===== config.mk =====
export PLATFORM = asap7
export DESIGN_NAME = fu_mul_arbiter
export DESIGN_NICKNAME = d
export VERILOG_FILES = /design/src/rtl/fu_mul_arbiter.sv
export SDC_FILE = /design/constraint.sdc
export NUM_CORES = 1
export LEC_CHECK = 0
export ABC_AREA = 1
export CORE_AREA = 1 1 13.5 13.7
export CORNER = BC
export CTS_CLUSTER_SIZE = 10
export DETAILED_ROUTE_END_ITERATION = 8
export DIE_AREA = 0 0 14.5 14.7
export DONT_BUFFER_PORTS = 1
export PLACE_DENSITY = 0.83
export SKIP_LAST_GASP = 1
export SLEW_MARGIN = 20
export SYNTH_ARGS = -nofsm -noshare
export SYNTH_HDL_FRONTEND = slang
export SYNTH_SLANG_ARGS = --single-unit

===== constraint.sdc =====
# times in ps, capacitances in fF
create_clock -name clk -period 250 [get_ports clk]
set_input_delay 37.5 -clock clk [delete_from_list [all_inputs] [get_ports clk]]
set_output_delay 37.5 -clock clk [all_outputs]
set_load 5 [all_outputs]

===== src/rtl/fu_mul_arbiter.sv =====
// Round-robin arbiter sharing one non-pipelined multiplier among NREQ issue sources,
// holding each result for the CDB. Define FU_MUL_ARB_OVERLAP_EN to issue while a result waits.
module fu_mul_arbiter #(
    parameter int NREQ = 4,
    parameter int TAGW = 5,
    parameter int LAT  = 7
) (
    input  logic                 clk,
    input  logic                 rst,
    input  logic [NREQ-1:0]      req_valid,
    output logic [NREQ-1:0]      req_ready,
    input  logic [NREQ*32-1:0]   req_a,
    input  logic [NREQ*32-1:0]   req_b,
    input  logic [NREQ*TAGW-1:0] req_tag,
    output logic                 fu_en,
    output logic [31:0]          fu_a,
    output logic [31:0]          fu_b,
    input  logic [31:0]          fu_res,
    input  logic                 fu_finish,
    output logic                 cdb_valid,
    input  logic                 cdb_ready,
    output logic [31:0]          cdb_data,
    output logic [TAGW-1:0]      cdb_tag,
    output logic                 busy
);

    localparam int PW = (NREQ > 1) ? $clog2(NREQ) : 1;
    localparam int CW = $clog2(LAT + 2);

    typedef enum logic [1:0] {DRAIN, IDLE, WAIT, DONE} state_t;

    state_t          state_reg;
    logic [CW-1:0]   drain_cnt_reg;
    logic [PW-1:0]   rr_ptr_reg;
    logic [TAGW-1:0] tag_reg;
    logic            cdb_valid_reg;
    logic [31:0]     cdb_data_reg;
    logic [TAGW-1:0] cdb_tag_reg;
    logic            busy_reg;
    logic            res_pending_reg;

    logic [31:0]     a_arr   [NREQ];
    logic [31:0]     b_arr   [NREQ];
    logic [TAGW-1:0] tag_arr [NREQ];
    logic [PW-1:0]   cand_idx [NREQ];

    logic [PW-1:0]   grant_idx;
    logic            grant_any;
    logic            can_grant;

    for (genvar gi = 0; gi < NREQ; gi++) begin : g_slice
        assign a_arr[gi]    = req_a[32*gi +: 32];
        assign b_arr[gi]    = req_b[32*gi +: 32];
        assign tag_arr[gi]  = req_tag[TAGW*gi +: TAGW];
        // cand_idx[k] is the k-th index in round-robin search order after rr_ptr
        assign cand_idx[gi] = PW'((int'(rr_ptr_reg) + gi + 1) % NREQ);
        assign req_ready[gi] = fu_en && (grant_idx == PW'(gi));
    end

    // Walk the search order backwards so the earliest valid candidate wins.
    always_comb begin
        grant_any = 1'b0;
        grant_idx = '0;
        for (int k = NREQ - 1; k >= 0; k--) begin
            if (req_valid[cand_idx[k]]) begin
                grant_any = 1'b1;
                grant_idx = cand_idx[k];
            end
        end
    end

`ifdef FU_MUL_ARB_OVERLAP_EN
    assign can_grant = (state_reg == IDLE) ||
                       ((state_reg == DONE) && !cdb_ready && !res_pending_reg);
`else
    assign can_grant = (state_reg == IDLE) && !res_pending_reg;
`endif

    assign fu_en = can_grant && grant_any;
    assign fu_a  = fu_en ? a_arr[grant_idx] : 32'd0;
    assign fu_b  = fu_en ? b_arr[grant_idx] : 32'd0;

    assign cdb_valid = cdb_valid_reg;
    assign cdb_data  = cdb_data_reg;
    assign cdb_tag   = cdb_tag_reg;
    assign busy      = busy_reg;

    always_ff @(posedge clk) begin
        if (rst) begin
            state_reg       <= DRAIN;
            drain_cnt_reg   <= CW'(LAT + 1);
            cdb_valid_reg   <= 1'b0;
            cdb_data_reg    <= '0;
            cdb_tag_reg     <= '0;
            rr_ptr_reg      <= PW'(NREQ - 1);
            res_pending_reg <= 1'b0;
            busy_reg        <= 1'b1;
            tag_reg         <= '0;
        end else begin
            if (fu_en) begin
                rr_ptr_reg <= grant_idx;
                tag_reg    <= tag_arr[grant_idx];
            end
            case (state_reg)
                // The FU has no reset; let any op issued before reset run out.
                DRAIN: begin
                    drain_cnt_reg <= drain_cnt_reg - CW'(1);
                    if (drain_cnt_reg <= CW'(1)) begin
                        state_reg <= IDLE;
                        busy_reg  <= 1'b0;
                    end
                end
                IDLE: begin
                    if (fu_en) begin
                        state_reg <= WAIT;
                        busy_reg  <= 1'b1;
                    end
                end
                WAIT: begin
`ifdef FU_MUL_ARB_OVERLAP_EN
                    if (cdb_valid_reg && cdb_ready && !fu_finish)
                        cdb_valid_reg <= 1'b0;
                    if (fu_finish) begin
                        state_reg <= DONE;
                        if (cdb_valid_reg && !cdb_ready) begin
                            // Register still occupied: fu_res stays stable, load later.
                            res_pending_reg <= 1'b1;
                        end else begin
                            cdb_valid_reg <= 1'b1;
                            cdb_data_reg  <= fu_res;
                            cdb_tag_reg   <= tag_reg;
                        end
                    end
`else
                    if (fu_finish) begin
                        state_reg     <= DONE;
                        cdb_valid_reg <= 1'b1;
                        cdb_data_reg  <= fu_res;
                        cdb_tag_reg   <= tag_reg;
                    end
`endif
                end
                DONE: begin
`ifdef FU_MUL_ARB_OVERLAP_EN
                    if (cdb_ready) begin
                        if (res_pending_reg) begin
                            cdb_data_reg    <= fu_res;
                            cdb_tag_reg     <= tag_reg;
                            res_pending_reg <= 1'b0;
                        end else begin
                            cdb_valid_reg <= 1'b0;
                            state_reg     <= IDLE;
                            busy_reg      <= 1'b0;
                        end
                    end else if (fu_en) begin
                        state_reg <= WAIT;
                    end
`else
                    if (cdb_ready) begin
                        cdb_valid_reg <= 1'b0;
                        state_reg     <= IDLE;
                        busy_reg      <= 1'b0;
                    end
`endif
                end
                default: begin
                    state_reg <= DRAIN;
                end
            endcase
        end
    end

endmodule


==> summary.txt, run 1 <==
Synthesis
  • Synth top area share: 0.324
  • Yosys Warn Count: 1
  • Synth top area cells: NAND2x1, DFFHQNx1, AO21x1
  • Seq/Total Area, Yosys: 0.179
  • Average cell area after synthesis: 0.102 um2
  • Synth cell types: 22
  • Cell accounting for the most synthesized area: NAND2x1
  • Cells after synthesis: 832
  • Post-synthesis sequential element count: 52
  • Syn Nets: 1148
  • Mapped Area: 84.6 um2

Critical path
  • Crit Path Class: flop to output pin
  • Critical path's slowest cell: DFFHQNx1
  • Max incr delay on CP: 42 ps
  • CP Max Fanout: 14
  • Critical Path Source Type: flop
  • Largest delay share family, worst path: simple AND/OR/NAND/NOR gates
  • CP Data Arrival Time: 307 ps
  • Crit path top cell by count: NOR2x1
  • Worst EP required: 213 ps
  • Crit path capture type: output pin
  • Critical path cell sequence: BUFx3 > INVx5 > NAND2x2 > NAND2x2 > NOR2x1 > NOR2x1 > OAI21x1 > NOR2x1 > NOR2x2 > BUFx6f > BUFx12f > NAND2x1 > AO21x1 > AOI21x1
  • Worst path bufs/invs: 4

Floorplanning
  • Die area: 213 um2
  • Core ar.: 155 um2
  • Initial Util: 0.546
  • DIE WIDTH: 14.5 um
  • Site row count: 46
  • IO Pins: 424
  • Die height: 14.7 um

Clock network
  • CTS max path bufs: 2
  • # clock sinks: 52
  • Worst-skew pair later-pin latency: 44 ps
  • Worst-path clk slew: 22 ps
  • H-tree level count: 2
  • Clock Root Buffer: BUFx4
  • CTS tree: built
  • CTS Buf Count: 5

STA
  • Final period util: 1.38
  • Setup TNS Final: -6202 ps
  • Min setup slack post-route: -94.3 ps
  • Period minus WS final: 344 ps
  • Worst Tran Pin Value: 110 ps
  • Final clock skew: 3.16 ps
  • Slew margin rel.: 0.655
  • Fin. Hold Viols: 0
  • Final setup viols: 74
  • Final Max Tran Viols: 0
  • RSZ-0062 raised after global routing: yes
  • F_max: 2900 MHz

Global routing
  • Grt total ovfl: 0
  • Vias in the first global route: 7331
  • Total GRT Usage: 0.145
  • First-pass GRT wire length: 3910 um
  • Largest net degree at the start of global routing: 76

Worst hold path
  • Hold Path Class: input port to flop

Run status
  • Failing checks: setup timing
  • Status: finished, violations left

Routing
  • Vias: 7888
  • Routed Antenna Nets: 0
  • Via density: 7.86
  • Final WL: 2840 um
  • Post-DR wirelength/cell: 2.83 um
  • 1st-pass router iterations: 4
  • Drt drc: 0
  • Initial DRC Count: 227

Final layout
  • Share of cells above drive strength 1: 0.259
  • Fillers: 675
  • Number of flip-flops in the largest register: 32
  • # diodes: 0
  • Area grow syn2layout: 21.9%
  • Nets@finish: 1227
  • Final Cell Area: 103 um2

Placed design
  • DP HPWL: 2210 um
  • Port Buffers: 0
  • GPL Wtd Cong: 0.683
  • Area after DPL: 91.0 um2

Flow run
  • Max Cap Viol: 0
==> cell usage after synthesis <==
| library cell | number |
|---|---|
| INVx3 | 1 |
| INVx1 | 66 |
| OAI22x1 | 1 |
| NAND2x1 | 313 |
| INVx2 | 1 |
| DFFHQNx1 | 52 |
| AND2x2 | 6 |
| BUFx6f | 2 |
| BUFx3 | 20 |
| NOR2x2 | 1 |
| AO21x1 | 139 |
| BUFx2 | 45 |
| OAI21x1 | 27 |
| AOI22x1 | 1 |
| AND3x1 | 7 |
| BUFx4f | 1 |
| OA211x2 | 37 |
| OA21x2 | 5 |
| NOR2x1 | 21 |
| AOI21x1 | 84 |
| OR3x1 | 1 |
| XOR2x1 | 1 |
==> per-layer routing <==
layer	part of all wire	wire [um]	global-route usage	up-vias
M4	0.20	556	0.108	278
M1	-	-	-	2856
M5	0.12	329	0.0852	4
M3	0.43	1240	0.267	929
M7	0.00035	1	0	-
M2	0.25	715	0.259	3815
M6	0.0014	4	0.00448	6
==> worst reg2reg max path, stage delays in order, from the launching register on <==
cell,delay [ps]
DFFHQNx1,42
BUFx3,19
INVx5,10
NAND2x2,14
NAND2x2,11
NOR2x1,14
BUFx3,16
BUFx3,12
OAI21x1,6
AO21x2,27
BUFx6f,23
BUFx12f,20
BUFx3,17
AOI21x1,11
OAI21x1,9
NAND2x1,9
==> layout make-up <==
type | instances | area [um2] | share of cell area
multi-input cells | 644 | 63.1 | 0.612
repair buffers | 139 | 17.8 | 0.172
flip-flops and latches | 52 | 15.2 | 0.147
inverters | 68 | 3.11 | 0.0301
well taps | 92 | 2.68 | 0.0260
clock buffers | 7 | 1.18 | 0.0115
clock inverters | 1 | 0.0729 | 0.000707
repair inverters | 1 | 0.0583 | 0.000565
==> metrics by stage <==
step / std cells / setup WS [ps] / hold slack [ps] / utilization
5_1_grt: 1004 / -106 / 2.43 / 0.666
2_1_floorplan: 832 / -26.7 / 37.8 / -
6_report: 1004 / -94.3 / 2.64 / 0.666
3_5_place_dp: 928 / -51.5 / 34.0 / 0.587
3_3_place_gp: 928 / -48.3 / 33.3 / 0.587
4_1_cts: 968 / -94.0 / 0.000399 / 0.631
==> kinds of logic after synthesis <==
kind of cell	after synthesis	share of synthesized area
AO/OA/AOI/OAI	294	0.357
XOR/XNOR	1	0.00207
buffers and inverters	136	0.0999
AND/OR/NAND/NOR	349	0.362
flip-flops	52	0.179
==> final timing paths <==
kind,to,slack [ps],cells past startpoint,startpoint
setup / recovery,fu_a[29],-94,14,rr_ptr_reg[0]$_SDFFE_PP1P_
setup reg to reg,tag_reg[3]$_SDFFE_PP0P_,-16,15,rr_ptr_reg[0]$_SDFFE_PP1P_
hold / removal,rr_ptr_reg[1]$_SDFFE_PP1P_,3,2,rst
hold reg to reg,drain_cnt_reg[3]$_SDFFE_PP1P_,40,1,drain_cnt_reg[3]$_SDFFE_PP1P_
==> what timing repair did <==
item / 4_1_cts / 5_1_grt
hold buffers: 15 / 19
pin swaps: 77 / 69
resized for setup: 55 / 52
setup buffers: 12 / 12
hold endpoints to repair: 19 / 19
cloned: 5 / 7
endpoints found under the setup margin: 72 / 76
==> placed cells by master (no fill, tap or decap) <==
cell / count
OR3x1: 1
AOI21x1: 84
INVx4: 1
DFFHQNx1: 52
OA21x2: 5
INVx2: 3
AND2x2: 6
AO21x2: 4
INVx3: 1
OAI21x1: 27
AND3x1: 3
BUFx2: 34
BUFx4f: 4
INVx5: 1
OA211x2: 37
NAND2x2: 22
AO21x1: 135
OAI22x1: 1
NOR2x2: 6
BUFx12: 1
INVx1: 64
BUFx6f: 43
NAND2x1: 291
BUFx24: 1
BUFx3: 38
XOR2x1: 1
AND3x4: 4
NOR2x1: 16
BUFx4: 5
BUFx12f: 20
AOI22x1: 1
Power of run 1 is left out: the tool's default activity adds up to more than one toggle a clock period on the data nets, which glitch-free logic cannot reach.
==> run 2: changes to the inputs <==
==> constraint.sdc (replaced) <==
# times in ps, capacitances in fF
create_clock -name clk -period 250 [get_ports clk]
set_input_delay 50 -clock clk [delete_from_list [all_inputs] [get_ports clk]]
set_output_delay 50 -clock clk [all_outputs]
set_load 5 [all_outputs]
==> run 2 against run 1 <==
- the flow still finishes with violations (setup timing)
- maximum frequency is 4.0% lower
- critical path depth is 1 lower
- final area is 1.7% lower
- final cell count is 4.3% lower
- register-to-register slack better by 16 ps
- first-iteration DRC count is 17% lower
- global-route usage is 0.093 points lower
- non-clock buffer count is 42 lower
- sequential cell count stayed put
- sequential share of layout area is 0.26 points higher
- critical endpoint is now fu_b[3]
==> summary.txt, run 2 (synthesis results as in run 1) <==
Critical path
  • R2r endpoint: tag_reg[0]$_SDFFE_PP0P_
  • Critical path cell sequence: BUFx3 > XOR2x1 > BUFx3 > NOR2x2 > BUFx3 > OAI21x1 > AOI21x1 > NOR2x2 > BUFx6f > BUFx12f > NAND2x1 > AO21x1 > AOI21x1
  • Flop-to-flop setup slack: -0.05 ps (+16 ps)
  • CP Max Fanout: 8 (-6)
  • Max incr delay on CP: 43 ps (about the same)
  • Crit path top cell by count: BUFx3
  • CP Data Arrival Time: 308 ps (+2 ps)
  • Critical Path Source Type: flop
  • CP Launch Point: rr_ptr_reg[0]$_SDFFE_PP1P_
  • Critical path's slowest cell: DFFHQNx1
  • Crit Path Class: flop to output pin
  • Crit path capture type: output pin
  • R2R depth: 14 (-1)
  • Worst EP required: 200 ps (-12 ps)
  • Reg2reg start: rr_ptr_reg[0]$_SDFFE_PP1P_

Clock network
  • CTS tree: built
  • CTS max path bufs: 2 (unchanged)
  • # clock sinks: 52 (unchanged)
  • CTS Buf Count: 5 (unchanged)
  • Worst-skew pair later-pin latency: 45 ps (about the same)
  • H-tree level count: 2 (unchanged)
  • Worst-path clk slew: 23 ps (about the same)
  • Clock Root Buffer: BUFx4

Floorplanning
  • Initial Util: 0.546 (unchanged)
  • IO Pins: 424 (unchanged)
  • Die height: 14.7 um (unchanged)
  • DIE WIDTH: 14.5 um (unchanged)
  • Die area: 213 um2 (unchanged)
  • Core ar.: 155 um2 (unchanged)
  • Site row count: 46 (unchanged)

Placed design
  • DP HPWL: 2210 um (about the same)
  • GPL Wtd Cong: 0.663 (-2.9%)
  • Pre-CTS setup slack: -63.2 ps (-11.7 ps)
  • Port Buffers: 0 (unchanged)
  • Area after DPL: 91.0 um2 (about the same)

Run status
  • Status: finished, violations left
  • Failing checks: setup timing

Routing
  • Vias: 7551 (-4.3%)
  • Routed Antenna Nets: 0 (unchanged)
  • Final WL: 2720 um (-4.3%)
  • Drt drc: 0 (unchanged)
  • 1st-pass router iterations: 6 (+2)
  • Post-DR wirelength/cell: 2.83 um (about the same)
  • Initial DRC Count: 189 (-17%)
  • Via density: 7.86 (about the same)

STA
  • RSZ-0062 raised after global routing: yes
  • Setup TNS Final: -7158 ps (-956 ps)
  • Final clock skew: 3.20 ps (+0.0350 ps)
  • Slew margin rel.: 0.657 (+0.00165)
  • Final Max Tran Viols: 0 (unchanged)
  • F_max: 2790 MHz (-4.0%)
  • Fin. Hold Viols: 0 (unchanged)
  • Final setup viols: 71 (-4.1%)
  • Final period util: 1.43 (+0.0567)
  • Worst Tran Pin Value: 110 ps (-0.529 ps)
  • Period minus WS final: 358 ps (+14.2 ps)
  • Min setup slack post-route: -108 ps (-14.2 ps)

Global routing
  • Grt total ovfl: 0 (unchanged)
  • Vias in the first global route: 7134 (-2.7%)
  • Largest net degree at the start of global routing: 58 (-24%)
  • Total GRT Usage: 0.145 (-0.000933)
  • First-pass GRT wire length: 3860 um (-1.3%)

Final layout
  • Area grow syn2layout: 19.8%
  • Nets@finish: 1184 (-3.5%)
  • Seq. cell area: 15.2 um2 (unchanged)
  • Number of flip-flops in the largest register: 32 (unchanged)
  • Commonest cells after routing, fill and taps aside: NAND2x1, AO21x1, AOI21x1, INVx1, DFFHQNx1
  • Post-route core utilization: 0.654 (-0.0115)
  • Share of cells above drive strength 1: 0.247 (-0.0114)
  • Fillers: 733 (+8.6%)
  • Commonest non-fill, non-tap cell in the layout: NAND2x1
  • # diodes: 0 (unchanged)
  • Multi-input logic area: 64.5 um2 (+2.3%)
  • Final Cell Area: 101 um2 (-1.7%)

Flow run
  • Max Cap Viol: 0 (unchanged)

Worst hold path
  • Hold path endpoint: drain_cnt_reg[3]$_SDFFE_PP1P_
  • Hold Crit Depth: 2 (unchanged)
  • Hold Path Class: input port to flop
  • Hold path startpoint: rst
-- run 2: cell count changes in the layout (fill, tap and decap cells not counted), moves of 2 or more --
cell / previous run / this run
NAND2x1: 291 / 268
AO21x2: 4 / 2
BUFx2: 34 / 1
INVx6: 0 / 2
BUFx4f: 4 / 2
NAND2x2: 22 / 45
BUFx12f: 20 / 25
AO21x1: 135 / 137
INVx2: 3 / 1
BUFx6f: 43 / 31
-- run 2: area by class of cell --
| class | instances | share of cell area |
|---|---|---|
| multi-input combinational | 644 | 0.637 |
| tap | 92 | 0.0265 |
| inverter | 68 | 0.0311 |
| clock buffer | 6 | 0.00935 |
| timing repair buffer | 97 | 0.145 |
| clock inverter | 2 | 0.00187 |
| sequential | 52 | 0.150 |
-- run 2: metrics by stage --
step,hold WS [ps],cells
floorplan,37.8,832
global placement,38.4,930
detailed placement,38.9,930
CTS,1.48,953
global route,0.605,961
finish,2.63,961
-- run 2: worst max-delay path, delay by kind of cell, from the launching register on --
family / cells / cell delay [ps]
DFF: 1 / 43
xor gates and xnor gates: 1 / 20
AOI/OAI and AO/OA: 4 / 66
buffers and inverters: 5 / 91
and+or+nand+nor: 3 / 32
-- run 2: routing by layer --
metal  global-route usage  part of all wire  vias up  wire length [um]
M2                  0.270              0.26     3639               711
M1                      -                 -     2770                 -
M6                      0                 0        4                 0
M5                 0.0964              0.14        4               369
M4                  0.100              0.19      284               524
M7                      0                 0        -                 0
M3                  0.253              0.41      850              1110
-- run 2: how the worst max path moves through the flow --
stage / endpoint / slack, ps / cells past startpoint
4_1_cts: fu_b[31] / -107 / 14
2_1_floorplan: fu_a[10] / -39 / 14
3_3_place_gp: fu_b[18] / -58 / 13
5_1_grt: fu_b[12] / -119 / 13
6_report: fu_b[3] / -108 / 13
3_5_place_dp: fu_b[18] / -63 / 13
-- run 2: repair_timing --
| action | in CTS | in global routing |
|---|---|---|
| setup buffers | 8 | 7 |
| hold buffers | 1 | 0 |
| endpoints found under the setup margin | 74 | 77 |
| hold endpoints to repair | 2 | 0 |
| gates resized for setup | 51 | 76 |
| pin swaps | 66 | 80 |
| gates cloned | 6 | 2 |
Power of run 2 is left out for the same reason.
==> run 3: changes to the inputs <==
--- a/config.mk
+++ b/config.mk
@@ -6,13 +6,13 @@
 export NUM_CORES = 1
 export LEC_CHECK = 0
 export ABC_AREA = 1
-export CORE_AREA = 1 1 13.5 13.7
+export CORE_MARGIN = 1
+export CORE_UTILIZATION = 55
 export CORNER = BC
 export CTS_CLUSTER_SIZE = 10
 export DETAILED_ROUTE_END_ITERATION = 8
-export DIE_AREA = 0 0 14.5 14.7
 export DONT_BUFFER_PORTS = 1
-export PLACE_DENSITY = 0.83
+export PLACE_DENSITY = 0.84
 export SKIP_LAST_GASP = 1
 export SLEW_MARGIN = 20
 export SYNTH_ARGS = -nofsm -noshare
==> run 3 against run 2 <==
- the run still ends with setup timing unresolved
- critical path depth unchanged
- sequential share of layout area decreased by 0.086 points
- non-clock buffer count increased by 15
- via count increased by 1.1%
- register-to-register slack got worse by 21 ps
- die area decreased by 2.7%
- sequential cell count unchanged
- global-route usage increased by 0.61 points
- critical path type unchanged
==> summary.txt, run 3 (synthesis results as in run 1) <==
Final layout
  • Share of cells above drive strength 1: 0.241 (-0.00619)
  • Fillers: 708 (-3.4%)
  • Seq. cell area: 15.2 um2 (about the same)
  • # diodes: 0 (unchanged)
  • Area grow syn2layout: 20.6%
  • Nets@finish: 1199 (+1.3%)
  • Commonest cells after routing, fill and taps aside: NAND2x1, AO21x1, AOI21x1, INVx1, DFFHQNx1
  • Commonest non-fill, non-tap cell in the layout: NAND2x1
  • Multi-input logic area: 63.4 um2 (-1.7%)
  • Number of flip-flops in the largest register: 32 (unchanged)

Run status
  • Failing checks: setup timing
  • Status: finished, violations left

Clock network
  • Clock Root Buffer: BUFx4
  • CTS max path bufs: 2 (unchanged)
  • CTS tree: built
  • # clock sinks: 52 (unchanged)
  • Worst-skew pair later-pin latency: 45 ps (about the same)
  • Worst-path clk slew: 19 ps (-4 ps)
  • CTS Buf Count: 5 (unchanged)
  • H-tree level count: 2 (unchanged)

Critical path
  • Worst EP required: 200 ps (about the same)
  • Max incr delay on CP: 53 ps (+10 ps)
  • Crit path top cell by count: NOR2x1
  • Critical path's slowest cell: DFFHQNx2
  • Crit path capture type: output pin
  • Critical Path Source Type: flop
  • Critical path cell sequence: BUFx6f > NAND2x2 > NAND2x2 > NOR2x1 > NOR2x1 > OAI21x1 > NOR2x1 > NOR2x2 > BUFx12f > BUFx12f > NAND2x1 > AO21x1 > AOI21x1
  • CP Max Fanout: 10 (+2)
  • Crit Path Class: flop to output pin
  • CP Data Arrival Time: 310 ps (+2 ps)

Worst hold path
  • Hold Path Class: input port to flop

Routing
  • M2 WL: 675 um (-5.1%)
  • Post-DR wirelength/cell: 2.75 um (-2.9%)
  • M3 Routed Length: 1130 um (+1.1%)
  • Drt drc: 0 (unchanged)
  • WL M4: 521 um (-0.57%)
  • 1st-pass router iterations: 4 (-2)
  • Initial DRC Count: 193 (+2.1%)
  • Vias: 7631 (+1.1%)
  • Via density: 7.84 (-0.19%)
  • Final WL: 2680 um (-1.7%)
  • Routed Antenna Nets: 0 (unchanged)

Global routing
  • Largest net degree at the start of global routing: 49 (-16%)
  • Vias in the first global route: 7531 (+5.6%)
  • First-pass GRT wire length: 3970 um (+2.8%)
  • Grt total ovfl: 0 (unchanged)
  • Total GRT Usage: 0.151 (+0.00612)

STA
  • Min setup slack post-route: -110 ps (-1.95 ps)
  • Slew margin rel.: 0.662 (+0.00520)
  • Worst Tran Pin Value: 108 ps (-1.66 ps)
  • F_max: 2770 MHz (-0.54%)
  • RSZ-0062 raised after global routing: yes
  • Period minus WS final: 360 ps (+1.95 ps)
  • Final setup viols: 75 (+5.6%)
  • Final period util: 1.44 (+0.00778)
  • Fin. Hold Viols: 0 (unchanged)
  • Final Max Tran Viols: 0 (unchanged)
  • Final clock skew: 3.37 ps (+0.178 ps)

Floorplanning
  • DIE WIDTH: 14.4 um (-0.68%)
  • Core ar.: 150 um2 (-3.0%)
  • Site row count: 45 (-2.2%)
  • Die height: 14.4 um (-2.0%)
  • IO Pins: 424 (unchanged)
  • Initial Util: 0.563 (+0.0170)
  • Die area: 207 um2 (-2.7%)

Placed design
  • Pre-CTS setup slack: -63.6 ps (-0.382 ps)
  • GPL Wtd Cong: 0.650 (-1.8%)
  • DP HPWL: 2200 um (-0.62%)
  • Port Buffers: 0 (unchanged)

Flow run
  • Max Cap Viol: 0 (unchanged)
-- run 3: worst paths after layout --
path	slack, ps	to	cells after the start	start
max reg2reg	-21	tag_reg[4]$_SDFFE_PP0P_	15	rr_ptr_reg[0]$_SDFFE_PP1P_
min reg2reg	40	drain_cnt_reg[3]$_SDFFE_PP1P_	1	drain_cnt_reg[3]$_SDFFE_PP1P_
max	-110	fu_b[16]	13	rr_ptr_reg[0]$_SDFFE_PP1P_
min	6	drain_cnt_reg[3]$_SDFFE_PP1P_	2	rst
-- run 3: layout make-up --
cell class / count / area share
timing repair buffer: 112 / 0.165
multi-input combinational: 644 / 0.621
clock buffer: 7 / 0.00800
inverter: 68 / 0.0309
tap: 90 / 0.0257
sequential: 52 / 0.149
-- run 3: per-stage QoR --
stage	setup TNS, ps	utilization	instance area, um2	std cells	hold WS (ps)
final	-7262	0.679	102	973	5.61
after global routing	-7862	0.679	102	973	3.98
after CTS	-6732	0.669	100	968	3.39
after detailed placement	-3986	0.618	92.8	943	39.3
after global placement	-3662	0.618	92.8	943	38.9
after floorplan	-2570	-	85.9	832	37.8
-- run 3: critical path, delay by kind of cell (launching register included) --
| family | cells | cell delay (ps) |
|---|---|---|
| AO/OA/AOI/OAI | 3 | 54 |
| buffers and inverters | 3 | 59 |
| AND/OR/NAND/NOR | 7 | 85 |
| flip-flops | 1 | 53 |
-- run 3: repair_timing --
action	CTS	global route
resized for setup	99	17
pin swaps	104	49
endpoints found under the hold margin	2	0
setup buffers	11	8
hold buffers	1	0
gates cloned	8	0
setup endpoints to repair	73	75
-- run 3: per-layer routing --
metal  vias up  track usage
M1        2799            -
M2        3678        0.262
M3         848        0.269
M4         294        0.110
M5           8        0.108
M6           4      0.00215
M7           -            0
Power of run 3 is left out for the same reason.
